==> src/rtl/elevator_pkg.sv <==
// Shared types and floor-mask helpers for the elevator car controller.
package elevator_pkg;

    localparam int MAX_FLOORS = 32;

    typedef enum logic [2:0] {
        IDLE,
        MOVE_UP,
        MOVE_DOWN,
        DOOR_OPEN,
        ESTOP
    } state_e;

    typedef enum logic {
        UP = 1'b0,
        DN = 1'b1
    } dir_e;

    typedef logic [MAX_FLOORS-1:0] floor_mask_t;

    // Floors strictly above f; shifting past the top yields an empty mask.
    function automatic floor_mask_t above_mask(input int unsigned f);
        return floor_mask_t'('1) << (f + 32'd1);
    endfunction

    function automatic floor_mask_t below_mask(input int unsigned f);
        return (floor_mask_t'(1) << f) - floor_mask_t'(1);
    endfunction

endpackage

==> src/rtl/elevator_req_latch.sv <==
// Sticky request register plus above/below/here flags relative to the car floor.
module elevator_req_latch
    import elevator_pkg::*;
#(
    parameter int NUM_FLOORS = 5,
    parameter int FLOOR_W    = $clog2(NUM_FLOORS)
) (
    input  logic                  CLK,
    input  logic                  RST,
    input  logic [NUM_FLOORS-1:0] hall_up_i,
    input  logic [NUM_FLOORS-1:0] hall_dn_i,
    input  logic [NUM_FLOORS-1:0] car_i,
    input  logic [FLOOR_W-1:0]    floor_i,
    input  logic                  clr_en_i,
    input  logic [FLOOR_W-1:0]    clr_floor_i,
    output logic [NUM_FLOORS-1:0] eff_req_o,
    output logic [NUM_FLOORS-1:0] pending_o,
    output logic                  above_o,
    output logic                  below_o,
    output logic                  here_o
);

    logic [NUM_FLOORS-1:0] pending_q;
    logic [NUM_FLOORS-1:0] pending_d;
    logic [NUM_FLOORS-1:0] clr_mask;
    floor_mask_t           eff_ext;

    assign eff_req_o = pending_q | hall_up_i | hall_dn_i | car_i;
    assign eff_ext   = floor_mask_t'(eff_req_o);

    assign above_o = |(eff_ext & above_mask(32'(floor_i)));
    assign below_o = |(eff_ext & below_mask(32'(floor_i)));
    assign here_o  = eff_req_o[floor_i];

    assign clr_mask  = clr_en_i ? ({{(NUM_FLOORS-1){1'b0}}, 1'b1} << clr_floor_i) : '0;
    assign pending_d = eff_req_o & ~clr_mask;
    assign pending_o = pending_q;

    always_ff @(posedge CLK or posedge RST) begin
        if (RST) begin
            pending_q <= '0;
        end else begin
            pending_q <= pending_d;
        end
    end

endmodule

==> src/rtl/elevator_ctrl_gen.sv <==
// SCAN-order elevator car controller: FSM, travel/dwell timer and floor index.
module elevator_ctrl_gen
    import elevator_pkg::*;
#(
    parameter int  NUM_FLOORS    = 5,
    parameter int  TRAVEL_CYCLES = 4,
    parameter int  DOOR_CYCLES   = 3,
    localparam int FLOOR_W       = $clog2(NUM_FLOORS)
) (
    input  logic                  CLK,
    input  logic                  RST,
    input  logic [NUM_FLOORS-1:0] i_req_hall_up,
    input  logic [NUM_FLOORS-1:0] i_req_hall_dn,
    input  logic [NUM_FLOORS-1:0] i_req_car,
    input  logic                  i_stop,
    output logic [FLOOR_W-1:0]    o_floor,
    output logic                  o_up,
    output logic                  o_down,
    output logic                  o_door,
    output logic [NUM_FLOORS-1:0] o_pending,
    output logic                  o_arrive
);

    localparam int TMAX = (TRAVEL_CYCLES > DOOR_CYCLES) ? TRAVEL_CYCLES : DOOR_CYCLES;
    localparam int TW   = $clog2(TMAX + 1);
    localparam logic [TW-1:0] TRAVEL_LAST = TW'(TRAVEL_CYCLES - 1);
    localparam logic [TW-1:0] DOOR_LAST   = TW'(DOOR_CYCLES - 1);

    state_e                state_q;
    dir_e                  last_dir_q;
    logic [FLOOR_W-1:0]    floor_q;
    logic [TW-1:0]         timer_q;
    logic                  arrive_q;

    logic [NUM_FLOORS-1:0] eff_req;
    logic                  above, below, here;
    logic                  move_last;
    logic [FLOOR_W-1:0]    next_floor;
    logic                  next_here;
    logic                  next_ahead;
    floor_mask_t           ahead_mask;
    logic                  clr_en;
    logic [FLOOR_W-1:0]    clr_floor;

    assign move_last  = ((state_q == MOVE_UP) || (state_q == MOVE_DOWN)) && (timer_q == TRAVEL_LAST);
    assign next_floor = (state_q == MOVE_DOWN) ? floor_q - 1'b1 : floor_q + 1'b1;
    assign next_here  = eff_req[next_floor];
    assign ahead_mask = (state_q == MOVE_DOWN) ? below_mask(32'(next_floor))
                                               : above_mask(32'(next_floor));
    assign next_ahead = |(floor_mask_t'(eff_req) & ahead_mask);

    // Clearing the car-floor bit when not entering the door is harmless: that bit is already 0.
    assign clr_en    = !i_stop && ((state_q == IDLE) || (state_q == DOOR_OPEN) || move_last);
    assign clr_floor = move_last ? next_floor : floor_q;

    elevator_req_latch #(
        .NUM_FLOORS (NUM_FLOORS),
        .FLOOR_W    (FLOOR_W)
    ) u_req_latch (
        .CLK         (CLK),
        .RST         (RST),
        .hall_up_i   (i_req_hall_up),
        .hall_dn_i   (i_req_hall_dn),
        .car_i       (i_req_car),
        .floor_i     (floor_q),
        .clr_en_i    (clr_en),
        .clr_floor_i (clr_floor),
        .eff_req_o   (eff_req),
        .pending_o   (o_pending),
        .above_o     (above),
        .below_o     (below),
        .here_o      (here)
    );

    always_ff @(posedge CLK or posedge RST) begin
        if (RST) begin
            state_q    <= IDLE;
            last_dir_q <= UP;
            floor_q    <= '0;
            timer_q    <= '0;
            arrive_q   <= 1'b0;
        end else begin
            arrive_q <= 1'b0;
            if (i_stop) begin
                state_q <= ESTOP;
                timer_q <= '0;
            end else begin
                case (state_q)
                    IDLE: begin
                        timer_q <= '0;
                        if (here) begin
                            state_q <= DOOR_OPEN;
                        end else if (above && below) begin
                            state_q <= (last_dir_q == UP) ? MOVE_UP : MOVE_DOWN;
                        end else if (above) begin
                            state_q <= MOVE_UP;
                        end else if (below) begin
                            state_q <= MOVE_DOWN;
                        end
                    end
                    MOVE_UP, MOVE_DOWN: begin
                        if (move_last) begin
                            floor_q    <= next_floor;
                            timer_q    <= '0;
                            arrive_q   <= 1'b1;
                            last_dir_q <= (state_q == MOVE_UP) ? UP : DN;
                            if (next_here) begin
                                state_q <= DOOR_OPEN;
                            end else if (!next_ahead) begin
                                state_q <= IDLE;
                            end
                        end else begin
                            timer_q <= timer_q + 1'b1;
                        end
                    end
                    DOOR_OPEN: begin
                        // A fresh call for this floor re-opens the full dwell window.
                        if (here) begin
                            timer_q <= '0;
                        end else if (timer_q == DOOR_LAST) begin
                            state_q <= IDLE;
                            timer_q <= '0;
                        end else begin
                            timer_q <= timer_q + 1'b1;
                        end
                    end
                    ESTOP: begin
                        state_q <= IDLE;
                        timer_q <= '0;
                    end
                    default: begin
                        state_q <= IDLE;
                        timer_q <= '0;
                    end
                endcase
            end
        end
    end

    assign o_floor  = floor_q;
    assign o_up     = (state_q == MOVE_UP);
    assign o_down   = (state_q == MOVE_DOWN);
    assign o_door   = (state_q == DOOR_OPEN);
    assign o_arrive = arrive_q;

endmodule
==> config.mk <==
export PLATFORM = ihp-sg13g2
export DESIGN_NAME = elevator_ctrl_gen
export DESIGN_NICKNAME = d
export VERILOG_FILES = /design/src/rtl/elevator_pkg.sv /design/src/rtl/elevator_req_latch.sv /design/src/rtl/elevator_ctrl_gen.sv
export SDC_FILE = /design/constraint.sdc
export NUM_CORES = 1
export LEC_CHECK = 0
export BUFFER_PORTS_ARGS = -buffer_cell sg13g2_buf_2
export CAP_MARGIN = 15
export CORE_MARGIN = 20
export CORE_UTILIZATION = 45
export CTS_CLUSTER_DIAMETER = 50
export DETAILED_ROUTE_END_ITERATION = 8
export PLACE_DENSITY = 0.69
export SLEW_MARGIN = 0
export SYNTH_ARGS = -nofsm -noshare
export SYNTH_HDL_FRONTEND = slang
export SYNTH_HIERARCHICAL = 1
export SYNTH_SLANG_ARGS = --single-unit
==> constraint.sdc <==
create_clock -name CLK -period 1.6 [get_ports CLK]
set_clock_uncertainty 0.05 [all_clocks]
set_input_delay 0.24 -clock CLK [delete_from_list [all_inputs] [get_ports CLK]]
set_output_delay 0.24 -clock CLK [all_outputs]
set_load 0.02 [all_outputs]
# Yosys cells after proc, flatten, opt, wreduce, memory -nomap -nowiden
# Index checks and enable logic that the tools add are counted.
# totals
reg_bits	16
in_bits	18
output_inout_bits	12
word_cells	83
# classes
add_sub_neg	7
magnitude_cmp	2
eq_ne	10
n_shift	5
muxes	29
n_bitwise	9
reduce_logical	15
# op_table
operator	n
AND 5 x 32 -> 32 bit	3
OR reduction 32 bit	3
left shift 1 x 3 -> 32 bit, first input constant	2
subtractor 32 x 1 -> 32 bit, second input constant	2
2-to-1 mux 3 bit	16
2-to-1 mux 32 bit	1
left shift 32 x 32 -> 32 bit, first input constant	1
left shift 32 x 4 -> 32 bit, first input constant	1
bitwise OR 5 bit	3
== test 3 x 2 -> 1 bit, second input constant	4
one-hot mux 3 bit (3 select lines)	1
adder 3 x 1 -> 4 bit, second input constant	2
less-than comparator 3 x 4 -> 1 bit, second input constant	2
adder 3 x 1 -> 3 bit, second input constant	2
binary-select mux 1 bit (select 3 bit)	2
2-to-1 mux 1 bit	6
inequality test 3 bit, second input constant	2
inequality test 6 x 5 -> 1 bit, second input constant	1
one-hot mux 3 bit (2 select lines)	1
AND 5 bit	1
2-to-1 mux 5 bit	1
inverter 5 bit	1
AND reduction 5 bit	1
left shift 1 x 3 -> 5 bit, first input constant	1
13 further kinds	17

# Longest topological paths before layout
# Gate-level depths: netlist (run 1).
# depth
ltp_word	12
depth_mapped	11

# Hierarchy
# Netlist (run 1), hierarchy kept.
# modules_own_cells
mod	n_inst	cells_per_inst	area_each_um2	seq_area_each_um2
elevator_ctrl_gen	1	140	1865.1	538.9
elevator_req_latch	1	48	689.5	244.9

# Worst setup path before layout (run 1)
# Ideal clock, no wire load.
# synth_path
path_type	input to register
startpoint	in i_req_car[0]
endpoint	reg state_q[0]
setup_time_ns	0.128
arrival_time_ns	1.409
setup_slack_ns	0.013
cell_stages	9
n_path_buf	0
path_cell_list	nor4_2 > mux2_2 > o21ai_1 > a21o_1 > or4_1 > nand3_1 > nand3_1 > o21ai_1 > nand3_1
# synth_between
elab_cells_between_ends	23
classes_between	eq/ne (3); mux (11); bitwise (4); reduce/logical (5)
# synth_rtl
element	line	text
start: declaration	elevator_ctrl_gen.sv:14	input logic [NUM_FLOORS-1:0] i_req_car,
bitwise OR 5 bit (*)	elevator_req_latch.sv:28	assign eff_req_o = pending_q | hall_up_i | hall_dn_i | car_i;
binary-select mux 1 bit (select 3 bit) (*)	elevator_req_latch.sv:33	assign here_o = eff_req_o[floor_i];
2-to-1 mux 1 bit (implied by the code) (*)	elevator_req_latch.sv:33	
via here	elevator_ctrl_gen.sv:36	logic above, below, here;
2-to-1 mux 3 bit	elevator_ctrl_gen.sv:91	if (here) begin
one-hot mux 3 bit (3 select lines)	elevator_ctrl_gen.sv:88	case (state_q)
2-to-1 mux 3 bit	elevator_ctrl_gen.sv:84	if (i_stop) begin
end signal: assignment	elevator_ctrl_gen.sv:94	state_q <= (last_dir_q == UP) ? MOVE_UP : MOVE_DOWN;
end: declaration	elevator_ctrl_gen.sv:29	state_e state_q;
# The timed path passes the listed nets; every way through them passes the cells marked *. The select of a mux whose other input is x is not followed.
# A chain may end at the register's enable or synchronous reset.

# Worst setup path after layout (run 1)
# layout_path
startpoint	reg u_req_latch.pending_q[0] (netlist: u_req_latch/pending_o[0])
endpoint	reg state_q[1]
# layout_between
elab_chain_len	10
elab_cells_between_ends	25
classes_between	eq/ne (3); mux (11); bitwise (6); reduce/logical (5)
# layout_lines
element	line	text
start: declaration	elevator_req_latch.sv:23	logic [NUM_FLOORS-1:0] pending_q;
start signal: assignment	elevator_req_latch.sv:43	pending_q <= pending_d;
bitwise OR 5 bit (*) (3 in series)	elevator_req_latch.sv:28	
AND 5 x 32 -> 32 bit (*)	elevator_req_latch.sv:32	assign below_o = |(eff_ext & below_mask(32'(floor_i)));
OR reduction 32 bit (*)	elevator_req_latch.sv:32	
via below	elevator_ctrl_gen.sv:36	
logical AND 1 bit	elevator_ctrl_gen.sv:93	end else if (above && below) begin
2-to-1 mux 3 bit	elevator_ctrl_gen.sv:93	
2-to-1 mux 3 bit	elevator_ctrl_gen.sv:91	
one-hot mux 3 bit (3 select lines)	elevator_ctrl_gen.sv:88	
2-to-1 mux 3 bit	elevator_ctrl_gen.sv:84	
# Marks and branches as above.

==> flow_summary.yaml, run 1 <==
critical_path:
  reg2reg_to: "state_q[1]$_DFFE_PP0P_"
  cp-start-kind: "flip-flop"
  crit_fanout: 5
  max_stage_delay_ps: 190
  cp_top_family: "simple AND/OR/NAND/NOR gates"
  worstRegToRegCells: 10
  rrSetupSlack_ps: 40
  cpMostUsedCell: "nand3_1"
  arrival_ps: 1560
  cpMaxStageDelayCell: "dfrbpq_2"
  cp_cell_sequence: "nor4_2 -> nand4_1 -> o21ai_1 -> nand3_1 -> or3_1 -> a21oi_2 -> nand3_1 -> buf_2 -> o21ai_1 -> nand3_1"
  path_buf_inv: 1
  cp.required_ps: 1610
  cp-end-kind: "flip-flop"
  path_class: "flip-flop to flip-flop"
  worstReg2RegStart: "u_req_latch/pending_o[0]$_DFF_PP0_"
placed_design:
  hpwl_mm: 4.26
  place_ws_ps: -88.1
  gp_congestion: 0.531
  portBuffers: 29
  placed_area_um2: 2890
clock_tree:
  cts_root_buffer: "buf_4"
  insertion_delay_ps: 180
  cts_tree: "done"
  max-clock-path-buffers: 2
  numCtsBuffers: 5
  clk_pin_slew_worst_paths_ps: 40
  cts_hold_buf: 0
  htree_levels: 2
  cts_sinks: 16
final_layout:
  final_cell_area_um2: 2990
  regArea_um2: 787
  fillers: 314
  fin_nets: 264
  drive_gt1_frac: 0.221
  areaGrowthSynthToFinish_pct: 17.0
  antenna_cells: 0
  multi_input_area_um2: 1560
synth:
  netlist.area_leader.share: 0.307
  netlist_instances: 188
  synth_warnings: 4
  yosysSeqAreaShare: 0.307
  synth_top_area_cell: "dfrbpq_1"
  synth_flop_cell: "dfrbpq_1"
  syn-num-nets: 206
  synth_area_per_cell_um2: 13.6
  syn_area_um2: 2550
  ys_types: 34
  synth_common_cells: "a21oi_1, nor2_1, dfrbpq_1, o21ai_1, inv_1"
  synth_seq_cells: 16
  ys_top_cells_by_area: "dfrbpq_1, a21oi_1, o21ai_1"
floorplanning:
  fp.dieH_um: 115
  initial_utilization: 0.475
  core_um2: 5380
  dieArea_um2: 13300
  die_w_um: 115
  tap_cells: 0
  fp-row-count: 19
  io_pins: 30
drt:
  routed_wl_mm: 5.22
  drc: 0
  wl_metal3_mm: 2.27
  initialDrtViolationCount: 59
  drtAntennaViolNets: 0
  metal4_length_um: 91
  via_count: 1475
  viasPerCell: 6.05
  drt_first_pass_iters: 4
  metal2Wirelength_mm: 2.87
  routedWlPerCell_um: 21.4
worst_hold_path:
  min_to: "state_q[2]$_DFFE_PP0P_"
  hp-class: "input port to flip-flop"
  hold_depth: 1
  hold_start: "i_stop"
timing:
  worst_pin_slew_ps: 300
  maxSlewHeadroom: 0.881
  rsz0062_at_grt: "yes"
  drv_fanout: 0
  slew_violations: 0
  fin_crit_sh: 0.973
  setup_viol: 0
  hold_viol: 0
  fin_ws_ps: 43.2
  fin_crit_ps: 1560
  clock.fmax_mhz: 642
grt:
  antenna_found_initial: 0
  grt_max_degree: 9
  grt_util_all_layers: 0.0551
  grt_pass1_vias: 1469
  grt_pass1_wl_mm: 8.58
  overflow: 0
power:
  total_power_mw: 1.17
  cellPowerDensity_nw_per_um2: 392
  p_leak_nw: 162
  ir_worst_vdd_uv: 2620
outcome:
  status: "finished clean"
job:
  drv_cap: 0
==> how the worst max path moves through the flow <==
stage                     cells past startpoint  slack, ps                          startpoint                endpoint
after CTS                                    10          9  u_req_latch/pending_o[1]$_DFF_PP0_  state_q[1]$_DFFE_PP0P_
after floorplan                               9         10                        i_req_car[0]  state_q[0]$_DFFE_PP0P_
after detailed placement                     12        -90                        i_req_car[0]  state_q[1]$_DFFE_PP0P_
after global routing                         10        -70  u_req_latch/pending_o[1]$_DFF_PP0_  state_q[1]$_DFFE_PP0P_
final                                        10         40  u_req_latch/pending_o[0]$_DFF_PP0_  state_q[1]$_DFFE_PP0P_
after global placement                       12        -90                        i_req_car[0]  state_q[1]$_DFFE_PP0P_
==> state kept, by name, indices dropped and copies added, names as in the netlist <==
register / cells
u_req_latch/pending_o: 5
o_arrive: 1
o_floor: 3
timer_q: 3
state_q: 3
last_dir_q: 1
==> routing by layer <==
metal   GRT usage  part of all wire
Metal2      0.140              0.55
Metal4          0             0.017
Metal3     0.0869              0.43
Metal5          0                 0
==> where the power goes <==
| group | internal, mW | switching (mW) |
|---|---|---|
| Clock | 0.114 | 0.0889 |
| Sequential | 0.580 | 0.0344 |
| Combinational | 0.148 | 0.207 |
==> what timing repair did <==
action | CTS | global route
endpoints found under the setup margin | 0 | 4
resized for setup | 0 | 8
setup buffers | 0 | 1
hold endpoints to repair | 0 | 0
==> through the flow <==
stage,util,hold slack (ps),cells,setup TNS [ps]
floorplan,-,231,188,0
global placement,0.537,251,238,-154
detailed placement,0.537,274,238,-174
CTS,0.551,102,243,0
global route,0.556,93.1,244,-125
finish,0.556,108,244,0
==> final cells by class <==
cell class	count	area share
Inverter	14	0.0261
Multi-Input combinational cell	150	0.522
Timing Repair Buffer	59	0.164
Clock buffer	5	0.0243
Sequential cell	16	0.263
==> cells by family (layout without fill, tap and decap cells) <==
family | after synthesis | count (layout) | synth area share
and+or+nand+nor | 92 | 92 | 0.351
AOI/OAI and AO/OA | 45 | 45 | 0.175
buffers and inverters | 22 | 78 | 0.0859
DFF | 16 | 16 | 0.307
xor gates and xnor gates | 9 | 9 | 0.0511
muxes | 4 | 4 | 0.0298
==> cells in the final DEF, fill, tap and decap left out, drive strengths merged <==
master,instances
nand2,11
nor2b,5
nand3,6
nor2,19
or4,2
or2,3
nand4,3
nand3b,1
a21oi,18
or3,2
a21o,5
nor4,6
and3,3
a22oi,3
xor2,3
buf,64
nand2b,8
a221oi,3
nor3,11
mux2,4
o21ai,16
xnor2,6
dfrbpq,16
and2,12
inv,14
(Power assumes the default switching activity.)
==> run 2: changes to the inputs <==
Settings changed: RECOVER_POWER set to 50.
==> run 2 against run 1 <==
Global-route usage stayed put. Cell count stayed put. Flip-flop and latch count unchanged. Combinational power about the same. Worst setup slack gained 1.1 ps. Core utilization fell by 0.17 points. First-iteration DRC count grew 10%. Cell area fell by 0.30%. Clock-buffer cell count unchanged. Via count hardly changed. Clock power is essentially flat. Largest power group unchanged.
==> flow_summary.yaml, run 2 (synthesis gave the netlist of run 1 again) <==
final_layout:
  fin_nets: 264
  layout_commonest_cell: "buf_1"
  largest_register_ffs: 5
  finish.cell_count_without_fillers: 244
  utilization: 0.554
  areaGrowthSynthToFinish_pct: 16.7
  antenna_cells: 0
  final_cell_mix: "buf_1, buf_2, nor2_1"
  final_cell_area_um2: 2980
  fillers: 319
  drive_gt1_frac: 0.201
clock_tree:
  clk_pin_slew_worst_paths_ps: 40
  htree_levels: 2
  numCtsBuffers: 5
  insertion_delay_ps: 180
  cts_sinks: 16
  cts_root_buffer: "buf_4"
  cts_tree: "done"
  max-clock-path-buffers: 2
  cts_hold_buf: 0
grt:
  grt_pass1_wl_mm: 8.58
  antenna_found_initial: 0
  grt_pass1_vias: 1469
  grt_util_all_layers: 0.0551
  grt_max_degree: 9
  overflow: 0
critical_path:
  crit_fanout: 5
  cpMaxStageDelayCell: "dfrbpq_2"
  worstRegToRegCells: 10
  cp.required_ps: 1610
  path_class: "flip-flop to flip-flop"
  worstReg2RegStart: "u_req_latch/pending_o[0]$_DFF_PP0_"
  rrSetupSlack_ps: 40
  max_stage_delay_ps: 190
  reg2reg_to: "state_q[1]$_DFFE_PP0P_"
  cpMostUsedCell: "nand3_1"
  cp-end-kind: "flip-flop"
  cp_cell_sequence: "nor4_2 -> nand4_1 -> o21ai_1 -> nand3_1 -> or3_1 -> a21oi_2 -> nand3_1 -> buf_2 -> o21ai_1 -> nand3_1"
  arrival_ps: 1560
  cp-start-kind: "flip-flop"
worst_hold_path:
  hold_depth: 1
  min_to: "state_q[2]$_DFFE_PP0P_"
  hold_start: "i_stop"
  hp-class: "input port to flip-flop"
timing:
  hold_slack_ps: 112
  fin_crit_sh: 0.972
  slew_violations: 0
  rsz0062_at_grt: "yes"
  setup_tns_ps: 0
  drv_fanout: 0
  setup_viol: 0
  fin_crit_ps: 1560
  clock.fmax_mhz: 643
  fin_ws_ps: 44.3
  maxSlewHeadroom: 0.881
  worst_pin_slew_ps: 300
  hold_viol: 0
floorplanning:
  initial_utilization: 0.475
  core_um2: 5380
  tap_cells: 0
  fp.dieH_um: 115
  dieArea_um2: 13300
  fp-row-count: 19
  die_w_um: 115
  io_pins: 30
placed_design:
  hpwl_mm: 4.26
  place_inst: 238
  place_ws_ps: -88.1
  placed_area_um2: 2890
  gp_congestion: 0.531
  portBuffers: 29
drt:
  routedWlPerCell_um: 21.4
  viasPerCell: 6.04
  drtAntennaViolNets: 0
  metal2Wirelength_mm: 2.82
  via_count: 1474
  drt_first_pass_iters: 4
  drc: 0
  initialDrtViolationCount: 65
  metal4_length_um: 137
  wl_metal3_mm: 2.26
  routed_wl_mm: 5.22
power:
  ir_worst_vdd_uv: 2620
  p_leak_nw: 162
  cellPowerDensity_nw_per_um2: 392
  total_power_mw: 1.17
job:
  drv_cap: 0
outcome:
  status: "finished clean"
## run 2: cell types whose count changed in the layout (fill, tap and decap cells not counted)
cell,delta
buf_1,+5
buf_2,-5
## run 2: cell type report
cell class | instances | area [um^2] | share of cell area
timing repair buffer | 59 | 481 | 0.161
multi-input combinational | 150 | 1560 | 0.524
sequential | 16 | 787 | 0.264
clock buffer | 5 | 72.6 | 0.0243
inverter | 14 | 78.0 | 0.0262
## run 2: timing repair
item	CTS	global route
hold endpoints to repair	0	0
endpoints found under the setup margin	0	4
setup buffers	0	1
gates resized for setup	0	8
## run 2: worst max path at each step
stage | startpoint | end | cells past startpoint
floorplan | i_req_car[0] | state_q[0]$_DFFE_PP0P_ | 9
global placement | i_req_car[0] | state_q[1]$_DFFE_PP0P_ | 12
detailed placement | i_req_car[0] | state_q[1]$_DFFE_PP0P_ | 12
CTS | u_req_latch/pending_o[1]$_DFF_PP0_ | state_q[1]$_DFFE_PP0P_ | 10
global route | u_req_latch/pending_o[1]$_DFF_PP0_ | state_q[1]$_DFFE_PP0P_ | 10
finish | u_req_latch/pending_o[0]$_DFF_PP0_ | state_q[1]$_DFFE_PP0P_ | 10
## run 2: layer usage
metal,up-vias,global-route usage,part of all wire
Metal5,-,0,0
Metal4,0,0,0.026
Metal3,28,0.0869,0.43
Metal2,663,0.140,0.54
Metal1,783,-,-
## run 2: power by group
part	internal, mW	switching, mW
Sequential	0.580	0.0342
Clock	0.114	0.0889
Combinational	0.146	0.207
## run 2: worst max-delay path, delay by kind of cell, from the launching register on
family | cells | cell delay (ps)
simple gates | 6 | 850
compound gates | 3 | 230
flops | 1 | 190
buf+inv | 1 | 120
==> run 3: changes to the inputs <==
Settings changed: CORE_UTILIZATION 45 to 51, GPL_ROUTABILITY_DRIVEN set to 0, PLACE_DENSITY 0.69 to 0.77.
==> run 3 against run 2 <==
Die area shrank 7.8%. Clock power is essentially flat. Maximum frequency shrank 2.7%. Largest cell class unchanged. Largest power group unchanged. Highest routed layer unchanged.
==> flow_summary.yaml, run 3 (synthesis gave the netlist of run 1 again) <==
outcome:
  status: "finished clean"
final_layout:
  fin_nets: 266
  utilization: 0.622
  final_cell_mix: "buf_1, buf_2, nor2_1"
  drive_gt1_frac: 0.187
  largest_register_ffs: 5
  final_cell_area_um2: 2990
  finish.cell_count_without_fillers: 246
  areaGrowthSynthToFinish_pct: 16.9
  fillers: 272
  layout_commonest_cell: "buf_1"
  antenna_cells: 0
placed_design:
  placed_area_um2: 2900
  hpwl_mm: 4.11
  place_inst: 239
  portBuffers: 29
clock_tree:
  htree_levels: 2
  cts_tree: "done"
  cts_sinks: 16
  clk_pin_slew_worst_paths_ps: 40
  cts_root_buffer: "buf_4"
  insertion_delay_ps: 180
  max-clock-path-buffers: 2
  cts_hold_buf: 0
  numCtsBuffers: 5
floorplanning:
  io_pins: 30
  dieArea_um2: 12300
  fp-row-count: 18
  die_w_um: 111
  fp.dieH_um: 111
  initial_utilization: 0.532
  core_um2: 4800
  tap_cells: 0
grt:
  grt_util_all_layers: 0.0576
  top_usage_layer: "Metal2"
  antenna_found_initial: 0
  grt_max_degree: 9
  grt_pass1_wl_mm: 8.13
  overflow: 0
  use_metal3: 0.0897
  grt_pass1_vias: 1411
  grtUsagemetal4: 0
  metal2_usage: 0.148
critical_path:
  cpMostUsedCell: "nand3_1"
  cp-startpoint: "u_req_latch/pending_o[0]$_DFF_PP0_"
  cp-end-kind: "flip-flop"
  cpMaxStageDelayCell: "dfrbpq_2"
  cp_cell_sequence: "nor4_2 -> buf_2 -> nand4_1 -> o21ai_1 -> nand3_1 -> or3_1 -> a21oi_2 -> nand3_1 -> buf_2 -> o21ai_1 -> nand3_1"
  crit_fanout: 5
  arrival_ps: 1610
  cp.required_ps: 1610
  cp-start-kind: "flip-flop"
  path_class: "flip-flop to flip-flop"
  worstReg2RegStart: "u_req_latch/pending_o[0]$_DFF_PP0_"
  max_stage_delay_ps: 190
worst_hold_path:
  hold_start: "i_stop"
  hp-class: "input port to flip-flop"
drt:
  viasPerCell: 5.94
  drtAntennaViolNets: 0
  drc: 0
  via_count: 1462
  routedWlPerCell_um: 20.5
  drt_first_pass_iters: 4
  initialDrtViolationCount: 72
  routed_wl_mm: 5.05
power:
  cellPowerDensity_nw_per_um2: 391
  ir_worst_vdd_uv: 6000
  p_leak_nw: 126
timing:
  drv_fanout: 0
  worst_pin_slew_ps: 324
  clock.fmax_mhz: 625
  fin_crit_ps: 1600
  hold_slack_ps: 121
  setup_viol: 0
  fin_crit_sh: 0.999
  hold_viol: 0
  maxSlewHeadroom: 0.871
  rsz0062_at_grt: "yes"
  slew_violations: 0
job:
  drv_cap: 0
run 3: path summary, 6_finish.rpt:
check / end / slack (ps) / cells after the start
max in group asynchronous: timer_q[1]$_DFF_PP0_ / 920 / 3
max: state_q[1]$_DFFE_PP0P_ / 0.9 / 11
min in group asynchronous: u_req_latch/pending_o[0]$_DFF_PP0_ / 310 / 2
min: state_q[2]$_DFFE_PP0P_ / 120 / 1
max reg2reg: state_q[1]$_DFFE_PP0P_ / 0.9 / 11
min reg2reg: last_dir_q$_DFFE_PP0P_ / 260 / 2
run 3: per-stage QoR:
| stage | power (mW) | setup TNS [ps] | worst slack, ps |
|---|---|---|---|
| after floorplan | 0.931 | 0 | 13.0 |
| after global placement | 0.955 | -158 | -80.8 |
| after detailed placement | 0.959 | -247 | -135 |
| after CTS | 1.16 | 0 | 9.38 |
| after global routing | 1.23 | -248 | -153 |
| final | 1.17 | 0 | 0.944 |
run 3: worst max-delay path: cells and delay by family, from the launching register on:
family                 cells  cell delay (ps)
buffers and inverters      2              240
AOI/OAI and AO/OA          3              240
and+or+nand+nor            6              760
DFF                        1              190
run 3: metal layers:
layer / wire (um) / share of wire / vias to the layer above
Metal1: - / - / 785
Metal2: 2730 / 0.54 / 653
Metal3: 2240 / 0.44 / 24
Metal4: 88 / 0.017 / 0
Metal5: 0 / 0 / -
run 3: final cells by class:
type                       instances  area, um^2  share of cell area
multi-input combinational        150        1560               0.521
sequential                        16         786               0.263
timing repair buffer              61         494               0.165
inverter                          14        78.0              0.0261
clock buffer                       5        72.6              0.0243
run 3: power breakdown:
| part | switching [mW] | internal, mW |
|---|---|---|
| clock network | 0.0903 | 0.114 |
| registers | 0.0321 | 0.580 |
| logic | 0.206 | 0.146 |
| total | 0.328 | 0.840 |
run 3: timing repair:
| action | in CTS | in global routing |
|---|---|---|
| resized for setup | 1 | 3 |
| setup endpoints to repair | 2 | 2 |
| pin swaps | 1 | 6 |
| setup buffers | 0 | 2 |
| hold endpoints to repair | 0 | 0 |
